[src/rtl/regpool_access_arbiter.sv]
// Round-robin arbiter that shares one AXI4-Lite master port between NUM_REQ requesters.
// Exactly one AXI transaction is in flight at a time; the response is pulsed back to the owner.
module regpool_access_arbiter #(
    parameter int NUM_REQ    = 2,
    parameter int ADDR_WIDTH = 32,
    parameter int DATA_WIDTH = 32
) (
    input  logic                             aclk,
    input  logic                             areset,
    input  logic [NUM_REQ-1:0]               req_valid,
    input  logic [NUM_REQ-1:0]               req_we,
    input  logic [NUM_REQ*ADDR_WIDTH-1:0]    req_addr,
    input  logic [NUM_REQ*DATA_WIDTH-1:0]    req_wdata,
    output logic [NUM_REQ-1:0]               req_ready,
    output logic [NUM_REQ-1:0]               rsp_valid,
    output logic [DATA_WIDTH-1:0]            rsp_data,
    output logic                             rsp_err,
    output logic                             busy,
    output logic [$clog2(NUM_REQ)-1:0]       grant_id,
    output logic [ADDR_WIDTH-1:0]            axil_awaddr,
    output logic [2:0]                       axil_awprot,
    output logic                             axil_awvalid,
    input  logic                             axil_awready,
    output logic [DATA_WIDTH-1:0]            axil_wdata,
    output logic [DATA_WIDTH/8-1:0]          axil_wstrb,
    output logic                             axil_wvalid,
    input  logic                             axil_wready,
    input  logic [1:0]                       axil_bresp,
    input  logic                             axil_bvalid,
    output logic                             axil_bready,
    output logic [ADDR_WIDTH-1:0]            axil_araddr,
    output logic [2:0]                       axil_arprot,
    output logic                             axil_arvalid,
    input  logic                             axil_arready,
    input  logic [DATA_WIDTH-1:0]            axil_rdata,
    input  logic [1:0]                       axil_rresp,
    input  logic                             axil_rvalid,
    output logic                             axil_rready
);

    localparam int IDW = $clog2(NUM_REQ);
    localparam logic [IDW-1:0] LAST_ID = IDW'(NUM_REQ - 1);

    typedef enum logic [2:0] {IDLE, WR_ADDR, WR_RESP, RD_ADDR, RD_DATA} state_t;

    state_t                 state_reg, state_next;
    logic [IDW-1:0]         rr_ptr_reg;
    logic [IDW-1:0]         grant_id_reg;
    logic [ADDR_WIDTH-1:0]  addr_reg;
    logic [DATA_WIDTH-1:0]  wdata_reg;
    logic                   aw_done_reg, w_done_reg;
    logic [NUM_REQ-1:0]     rsp_valid_reg;
    logic [DATA_WIDTH-1:0]  rsp_data_reg;
    logic                   rsp_err_reg;

    logic [ADDR_WIDTH-1:0]  req_addr_arr  [NUM_REQ];
    logic [DATA_WIDTH-1:0]  req_wdata_arr [NUM_REQ];
    logic [NUM_REQ-1:0]     grant_onehot;
    logic [IDW-1:0]         cand;
    logic [IDW-1:0]         win_idx;
    logic                   win_found;
    logic                   grant_fire;
    logic                   aw_hs, w_hs, b_hs, r_hs;
    logic                   unused_resp_bits;

    for (genvar gi = 0; gi < NUM_REQ; gi++) begin : g_req
        assign req_addr_arr[gi]  = req_addr[gi*ADDR_WIDTH +: ADDR_WIDTH];
        assign req_wdata_arr[gi] = req_wdata[gi*DATA_WIDTH +: DATA_WIDTH];
        assign req_ready[gi]     = grant_fire && !areset && (win_idx == IDW'(gi));
        assign grant_onehot[gi]  = (grant_id_reg == IDW'(gi));
    end

    // Scan starts one past the last winner so a persistent requester cannot starve the others.
    always_comb begin
        cand      = rr_ptr_reg;
        win_idx   = '0;
        win_found = 1'b0;
        for (int k = 0; k < NUM_REQ; k++) begin
            cand = (cand == LAST_ID) ? '0 : cand + 1'b1;
            if (!win_found && req_valid[cand]) begin
                win_found = 1'b1;
                win_idx   = cand;
            end
        end
    end

    assign aw_hs = axil_awvalid && axil_awready;
    assign w_hs  = axil_wvalid && axil_wready;
    assign b_hs  = axil_bvalid && axil_bready;
    assign r_hs  = axil_rvalid && axil_rready;

    always_comb begin
        state_next = state_reg;
        grant_fire = 1'b0;
        case (state_reg)
            IDLE: begin
                if (win_found) begin
                    grant_fire = 1'b1;
                    state_next = req_we[win_idx] ? WR_ADDR : RD_ADDR;
                end
            end
            WR_ADDR: if ((aw_done_reg || aw_hs) && (w_done_reg || w_hs)) state_next = WR_RESP;
            WR_RESP: if (b_hs) state_next = IDLE;
            RD_ADDR: if (axil_arvalid && axil_arready) state_next = RD_DATA;
            RD_DATA: if (r_hs) state_next = IDLE;
            default: state_next = IDLE;
        endcase
    end

    always_ff @(posedge aclk or posedge areset) begin
        if (areset) begin
            state_reg     <= IDLE;
            rr_ptr_reg    <= LAST_ID;
            grant_id_reg  <= '0;
            addr_reg      <= '0;
            wdata_reg     <= '0;
            aw_done_reg   <= 1'b0;
            w_done_reg    <= 1'b0;
            rsp_valid_reg <= '0;
            rsp_data_reg  <= '0;
            rsp_err_reg   <= 1'b0;
        end else begin
            state_reg     <= state_next;
            rsp_valid_reg <= '0;
            if (grant_fire) begin
                addr_reg     <= req_addr_arr[win_idx];
                wdata_reg    <= req_wdata_arr[win_idx];
                rr_ptr_reg   <= win_idx;
                grant_id_reg <= win_idx;
                aw_done_reg  <= 1'b0;
                w_done_reg   <= 1'b0;
            end
            if (aw_hs) aw_done_reg <= 1'b1;
            if (w_hs)  w_done_reg  <= 1'b1;
            if (b_hs) begin
                rsp_valid_reg <= grant_onehot;
                rsp_data_reg  <= '0;
                rsp_err_reg   <= axil_bresp[1];
            end
            if (r_hs) begin
                rsp_valid_reg <= grant_onehot;
                rsp_data_reg  <= axil_rdata;
                rsp_err_reg   <= axil_rresp[1];
            end
        end
    end

    // Channel controls decode straight from state so reset clears them without waiting for a clock.
    assign axil_awvalid = (state_reg == WR_ADDR) && !aw_done_reg;
    assign axil_wvalid  = (state_reg == WR_ADDR) && !w_done_reg;
    assign axil_bready  = (state_reg == WR_RESP);
    assign axil_arvalid = (state_reg == RD_ADDR);
    assign axil_rready  = (state_reg == RD_DATA);
    assign axil_awaddr  = addr_reg;
    assign axil_araddr  = addr_reg;
    assign axil_wdata   = wdata_reg;
    assign axil_wstrb   = '1;
    assign axil_awprot  = 3'b000;
    assign axil_arprot  = 3'b000;

    assign rsp_valid = rsp_valid_reg;
    assign rsp_data  = rsp_data_reg;
    assign rsp_err   = rsp_err_reg;
    assign busy      = (state_reg != IDLE);
    assign grant_id  = grant_id_reg;

    assign unused_resp_bits = ^{axil_bresp[0], axil_rresp[0]};

endmodule

[config.mk]
export PLATFORM = asap7
export DESIGN_NAME = regpool_access_arbiter
export DESIGN_NICKNAME = d
export VERILOG_FILES = /design/src/rtl/regpool_access_arbiter.sv
export SDC_FILE = /design/constraint.sdc
export NUM_CORES = 1
export LEC_CHECK = 0
export BUFFER_PORTS_ARGS = -buffer_cell BUFx2_ASAP7_75t_R
export CORE_MARGIN = 0.5
export CORE_UTILIZATION = 49
export CORNER = BC
export CTS_BUF_LIST = BUFx4_ASAP7_75t_R BUFx8_ASAP7_75t_R
export CTS_CLUSTER_SIZE = 28
export DETAILED_ROUTE_END_ITERATION = 10
export GPL_TIMING_DRIVEN = 0
export PLACE_DENSITY = 0.84
export SYNTH_ARGS = -nofsm -noshare
export SYNTH_HDL_FRONTEND = slang
export SYNTH_SLANG_ARGS = --single-unit
[constraint.sdc]
# times in ps, capacitances in fF
create_clock -name aclk -period 930 [get_ports aclk]
set_input_delay 279 -clock aclk [delete_from_list [all_inputs] [get_ports aclk]]
set_output_delay 279 -clock aclk [all_outputs]
set_load 1 [all_outputs]
==> impl_summary.txt, run 1 <==
----------------------------------------------------
[Pwr]
  Share of total power consumed by net switching ... 0.397
  Power dissipated by switching net loads ... 0.363 mW
  Static leakage power ... 56.5 nW
  Sequential fraction of design power ... 0.349
  Comb pwr share ... 0.543
  Cell internal power dissipation ... 0.551 mW
  Part of the power in the clock network ... 0.108
  Worst voltage drop across the vdd grid ... 0.00189 V
  Power density relative to cell area ... 7820 nW/um^2

[Critical path]
  Reg2Reg Setup Slack ... 727 ps
  Top fanout value on the critical path ... 10
  Sort of element at the start of the critical path ... input port
  Worst Setup End Kind ... output pin
  Crit path kind ... input port to output pin
  Crit path DAT ... 421 ps
  Worst Path Required ... 651 ps

[Floorplanning]
  Die area ... 197 um^2
  Die Span Y ... 14.0 um
  Number of rows created at floorplan ... 48
  Core region area ... 168 um^2
  Die width ... 14.0 um
  Starting Density ... 0.495
  IO Pins ... 325

[Clock tree]
  TritonCTS buffer count ... 9
  Root buffer cell ... BUFx4_ASAP7_75t_R
  Number of buffers inserted by post-CTS setup repair ... 0
  CTS clock-pin slew for the worst setup and hold paths ... 26 ps
  Total number of clock tree sinks ... 106
  CTS H-tree lvls ... 3
  TritonCTS clock tree ... built
  Number of cells upsized or downsized after cts ... 0
  Source-to-sink clock delay at the later pin of the worst-skew pair ... 50 ps
  Hold bufs inserted after CTS ... 0
  Maximum number of buffers from clock root to sink ... 2

[Detailed routing]
  Detailed-routing wirelength on M2 ... 668 um
  Vias post-DR ... 7173
  DRT Wirelength ... 1990 um
  Post-route DRC violation count ... 0
  M4 routed wirelength ... 252 um
  Starting DRC count in detailed routing ... 242
  Number of antenna-violating nets in the routed design ... 0
  First-pass DRT Iterations ... 4
  Via/cell ratio ... 6.11
  Length of routed M3 wiring ... 936 um
  Highest routing layer actually used ... M5
  Routed wirelength normalized by instance count ... 1.69 um

[Timing]
  Count of endpoints failing hold in the final timing report ... 0
  Final critical-path required period ... 700 ps
  Setup skew after layout ... 3.74 ps
  Unrepaired setup endpoints after global routing ... false
  Count of endpoints failing setup in the final report ... 0
  Worst-margin pin slew ... 135 ps
  Worst slew slack as a fraction of its limit ... 0.578
  F_max ... 1.43 GHz
  Total Neg Setup Slack ... 0 ps
  Number of pins with negative max-slew slack in the final report ... 0
  Final worst path period share ... 0.753

[Final layout]
  Nets ... 1248
  Non-filler cells in the finished layout ... 1174
  Total area of multi-input combinational cells ... 29.0 um^2
  Layout cell share with drive strength beyond 1 ... 0.453
  Diode count ... 0
  FF/Latch Area ... 40.2 um^2
  Area delta synth->final ... 40.6%
  Number of filler instances in the final layout ... 919

[Global route]
  Via count of the first global-routing pass ... 6750
  GR Util All Layers ... 0.124
  Remaining global-route overflow ... 0
  Maximum number of pins on one net before global-route repair ... 39
  First-pass GRT wire length ... 3140 um

[Worst hold path]
  Hold WC Path Type ... flop to flop

[Yosys]
  Post-synthesis instance area ... 83.1 um^2
  Number of distinct library cells after synthesis ... 28
  Post-synth top area share ... 0.483
  Seq/Total Area, Yosys ... 0.483
  Synth async-reset ratio ... 1.00
  Syn Area/Cell ... 0.131 um^2
  Biggest area contributors in the synthesized netlist ... DFFASRHQNx1_ASAP7_75t_R 48%, AOI21x1_ASAP7_75t_R 9.3%, INVx1_ASAP7_75t_R 9.2%
  Count of synthesis-stage warnings from yosys ... 1
  Flip-flop and latch count after synthesis ... 106
  Post-synth top flop ... DFFASRHQNx1_ASAP7_75t_R
  Post-synthesis instance total ... 634
  Leading area contributor after synthesis ... DFFASRHQNx1_ASAP7_75t_R

[Flow run]
  Max-cap check violation count ... 0

[Placed design]
  Port bufs ... 312
  Estimated wirelength of the detail-placed design ... 1620 um
  Weighted congestion at the end of routability-driven global placement ... 0.563
  Placed cell count ... 1158

[Status]
  Result of the run ... complete, no violations

----------------------------------------------------
## cells by family after synthesis
group,share of synthesized area
AO/OA/AOI/OAI,0.245
buffers and inverters,0.167
flip-flops,0.483
other,0.00105
AND/OR/NAND/NOR,0.103
## synth_stat cells (all sizes together) (2+ instances only)
master       n
INV        175
DFFASRHQN  106
BUF         81
NAND2       70
AOI21       66
OA211       64
AO32        32
AND2         5
AND3         5
NOR2         5
OR3          5
AO21         3
OAI21        3
OR2          3
AO22         2
OAI22        2
## metrics by stage
stage / util / area [um^2] / total power, mW / hold slack, ps / setup WS, ps
2_1_floorplan: - / 88.1 / 0.656 / 38.0 / 88.0
3_3_place_gp: 0.677 / 114 / 0.817 / 39.0 / 4.31
3_5_place_dp: 0.681 / 114 / 0.823 / 39.2 / 231
4_1_cts: 0.696 / 117 / 0.918 / 39.6 / 231
5_1_grt: 0.696 / 117 / 0.950 / 40.4 / 223
6_report: 0.696 / 117 / 0.914 / 39.7 / 230
## routing by layer
| metal | up-vias | GRT usage |
|---|---|---|
| M1 | 2731 | - |
| M2 | 3663 | 0.275 |
| M3 | 587 | 0.238 |
| M4 | 192 | 0.0515 |
| M5 | 0 | 0.0490 |
| M6 | 0 | 0 |
| M7 | - | 0 |
## path summary, 6_finish.rpt
check | start | to | depth (start not counted)
worst max-delay path | req_valid[0] | req_ready[0] | 7
worst max register to register | rr_ptr_reg$_DFFE_PP1P_ | axil_wdata[5]$_DFFE_PP0P_ | 6
max in group asynchronous | areset | rr_ptr_reg$_DFFE_PP1P_ | 3
worst min-delay path | axil_araddr[5]$_DFFE_PP0P_ | axil_araddr[5]$_DFFE_PP0P_ | 1
min in group asynchronous | areset | axil_wdata[8]$_DFFE_PP0P_ | 2
worst min register to register | axil_araddr[5]$_DFFE_PP0P_ | axil_araddr[5]$_DFFE_PP0P_ | 1
## final cells by class
class	count	share of cell area
flip-flops and latches	106	0.344
tie cells	116	0.0434
multi-input cells	270	0.248
well taps	96	0.0240
plain buffers	81	0.0532
clock buffers	9	0.00786
inverters	175	0.0656
clock inverters	7	0.0140
repair buffers	314	0.200
## cells in the final DEF (no fill, tap or decap), types with 2 or more instances in the layout
master	n
BUFx2_ASAP7_75t_R	382
INVx1_ASAP7_75t_R	174
TIEHIx1_ASAP7_75t_R	110
DFFASRHQNx1_ASAP7_75t_R	106
NAND2x1_ASAP7_75t_R	70
AOI21x1_ASAP7_75t_R	66
OA211x2_ASAP7_75t_R	64
AO32x1_ASAP7_75t_R	32
BUFx4_ASAP7_75t_R	9
BUFx3_ASAP7_75t_R	7
TIELOx1_ASAP7_75t_R	6
NOR2x1_ASAP7_75t_R	5
OR3x1_ASAP7_75t_R	5
AND2x2_ASAP7_75t_R	4
BUFx4f_ASAP7_75t_R	3
OR2x2_ASAP7_75t_R	3
OAI21x1_ASAP7_75t_R	3
AO21x1_ASAP7_75t_R	3
AND3x1_ASAP7_75t_R	3
AND3x2_ASAP7_75t_R	2
AO22x1_ASAP7_75t_R	2
OAI22x1_ASAP7_75t_R	2
CKINVDCx6p67_ASAP7_75t_R	2
INVx5_ASAP7_75t_R	2
BUFx16f_ASAP7_75t_R	2
## power groups by stage
stage	logic (mW)	registers [mW]	clock network (mW)
finish	0.496	0.319	0.0988
global route	0.521	0.324	0.105
CTS	0.499	0.319	0.0998
detailed placement	0.499	0.324	0
global placement	0.492	0.325	0
floorplan	0.336	0.320	0
## worst max-delay path: stages
cell and delay [ps]:
BUFx2_ASAP7_75t_R 14, INVx1_ASAP7_75t_R 8, OAI21x1_ASAP7_75t_R 21, BUFx2_ASAP7_75t_R 33
BUFx2_ASAP7_75t_R 30, AND3x1_ASAP7_75t_R 20, BUFx2_ASAP7_75t_R 14
Power figures use the tool's default switching activity.
==> run 2: changes to the inputs <==
Settings changed: CORE_UTILIZATION 49 to 44, PLACE_DENSITY 0.84 to 0.8.
Clock period 930 ps to 620 ps, I/O delays scaled along.
==> impl_summary.txt, run 2 (synthesized netlist as in run 1, its figures left out) <==
----------------------------------------------------
[Floorplanning]
  Die Span Y ... 14.7 um
  Starting Density ... 0.451
  Die area ... 217 um^2
  IO Pins ... 325
  Number of rows created at floorplan ... 50
  Die width ... 14.7 um
  Core region area ... 184 um^2

[Final layout]
  Final design utilization ... 0.634
  Commonest cells after routing, fill and taps aside ... 382 x BUFx2_ASAP7_75t_R, 174 x INVx1_ASAP7_75t_R, 110 x TIEHIx1_ASAP7_75t_R, 106 x DFFASRHQNx1_ASAP7_75t_R, 70 x NAND2x1_ASAP7_75t_R
  Diode count ... 0
  Commonest non-fill, non-tap cell in the layout ... BUFx2_ASAP7_75t_R
  Layout cell share with drive strength beyond 1 ... 0.453
  Nets ... 1248
  Area delta synth->final ... 40.7%

[Timing]
  Number of pins with negative max-slew slack in the final report ... 0
  Worst slew slack as a fraction of its limit ... 0.536
  Final critical-path required period ... 513 ps
  Final worst path period share ... 0.828
  Unrepaired setup endpoints after global routing ... false
  Total Neg Setup Slack ... 0 ps
  Hold Worst Slack ... 39.6 ps
  Setup skew after layout ... 4.41 ps
  Setup slack of the critical path after layout ... 107 ps
  F_max ... 1.95 GHz
  Worst-margin pin slew ... 148 ps
  Count of endpoints failing setup in the final report ... 0
  Count of endpoints failing hold in the final timing report ... 0

[Critical path]
  Worst path top cell family by delay ... buffers and inverters
  Cell Chain, Critical Path ... BUFx2, INVx1, OAI21x1, BUFx2, BUFx2, AND3x1, BUFx2
  Worst Path Required ... 434 ps
  Top fanout value on the critical path ... 10
  Crit path kind ... input port to output pin
  Buffer and inverter count on the worst path ... 5
  Standard cell with the maximum stage delay on the critical path ... BUFx2_ASAP7_75t_R
  Worst Setup End Kind ... output pin
  Longest individual stage delay on the worst path ... 33 ps
  Most frequent CP cell ... BUFx2_ASAP7_75t_R
  Crit path DAT ... 327 ps
  Sort of element at the start of the critical path ... input port

[Global route]
  GR Util All Layers ... 0.116
  Remaining global-route overflow ... 0
  Via count of the first global-routing pass ... 6816
  Maximum number of pins on one net before global-route repair ... 44
  First-pass GRT wire length ... 3200 um

[Detailed routing]
  Routed wirelength normalized by instance count ... 1.75 um
  Vias post-DR ... 7064
  Starting DRC count in detailed routing ... 136
  DRT Wirelength ... 2070 um
  Post-route DRC violation count ... 0
  First-pass DRT Iterations ... 3
  Number of antenna-violating nets in the routed design ... 0
  Via/cell ratio ... 6.00

[Clock tree]
  Number of buffers inserted by post-CTS setup repair ... 0
  Total number of clock tree sinks ... 106
  Number of cells upsized or downsized after cts ... 0
  Maximum number of buffers from clock root to sink ... 2
  CTS H-tree lvls ... 3
  TritonCTS clock tree ... built
  Hold bufs inserted after CTS ... 0
  Source-to-sink clock delay at the later pin of the worst-skew pair ... 51 ps
  TritonCTS buffer count ... 9
  Root buffer cell ... BUFx4_ASAP7_75t_R
  CTS clock-pin slew for the worst setup and hold paths ... 26 ps

[Flow run]
  Max-cap check violation count ... 0

[Placed design]
  Port bufs ... 312
  Place WS ... 107 ps
  Estimated wirelength of the detail-placed design ... 1670 um
  Weighted congestion at the end of routability-driven global placement ... 0.559

[Pwr]
  Static leakage power ... 56.4 nW
  Worst voltage drop across the vdd grid ... 0.00326 V
  Total power of the final layout ... 1.37 mW
  Power density relative to cell area ... 11700 nW/um^2

[Status]
  Result of the run ... complete, no violations

[Worst hold path]
  Hold WC Path Type ... flop to flop

----------------------------------------------------
run 2: cell types whose count changed in the layout (fill, tap and decap cells not counted):
cell,before,now
INVx4_ASAP7_75t_R,1,2
INVx5_ASAP7_75t_R,2,1
run 2: worst reg2reg max path: stages, from the launching register on:
cell	delay [ps]
DFFASRHQNx1_ASAP7_75t_R	54
OAI21x1_ASAP7_75t_R	27
BUFx2_ASAP7_75t_R	33
BUFx3_ASAP7_75t_R	31
NAND2x1_ASAP7_75t_R	10
OA211x2_ASAP7_75t_R	27
AOI21x1_ASAP7_75t_R	10
run 2: layout make-up:
class | instances | area (um^2)
plain buffers | 81 | 6.21
tie cells | 116 | 5.07
well taps | 100 | 2.92
flip-flops and latches | 106 | 40.2
repair buffers | 314 | 23.4
fillers | 1055 | 67.5
inverters | 175 | 7.67
clock inverters | 7 | 1.62
multi-input cells | 270 | 29.0
clock buffers | 9 | 0.919
run 2: worst paths after layout:
path / from / to / depth (start not counted) / slack, ps
hold reg to reg: axil_wdata[18]$_DFFE_PP0P_ / axil_wdata[18]$_DFFE_PP0P_ / 1 / 40
min in group asynchronous: areset / axil_wdata[8]$_DFFE_PP0P_ / 2 / 159
setup / recovery: req_valid[0] / req_ready[0] / 7 / 107
max in group asynchronous: areset / rr_ptr_reg$_DFFE_PP1P_ / 3 / 383
setup reg to reg: rr_ptr_reg$_DFFE_PP1P_ / axil_wdata[12]$_DFFE_PP0P_ / 6 / 416
hold / removal: axil_wdata[18]$_DFFE_PP0P_ / axil_wdata[18]$_DFFE_PP0P_ / 1 / 40
run 2: where the power goes:
group          internal (mW)  leakage [nW]  total, mW  switching, mW
Sequential             0.401          12.2      0.479         0.0783
Clock                 0.0467          1.36      0.148          0.101
Combinational          0.379          42.9      0.747          0.367
Total                  0.827          56.4       1.37          0.547
run 2: per-layer routing:
metal  vias to the layer above  wire, um  global-route usage
M5                           2       150              0.0488
M7                           -         0                   0
M2                        3587       682               0.251
M1                        2731         -                   -
M3                         559       963               0.229
M4                         185       267              0.0429
M6                           0         2                   0
run 2: metrics by stage:
step           instance area [um^2]  std cells
2_1_floorplan                  88.1        748
3_3_place_gp                    114       1160
3_5_place_dp                    114       1162
4_1_cts                         117       1178
5_1_grt                         117       1178
6_report                        117       1178
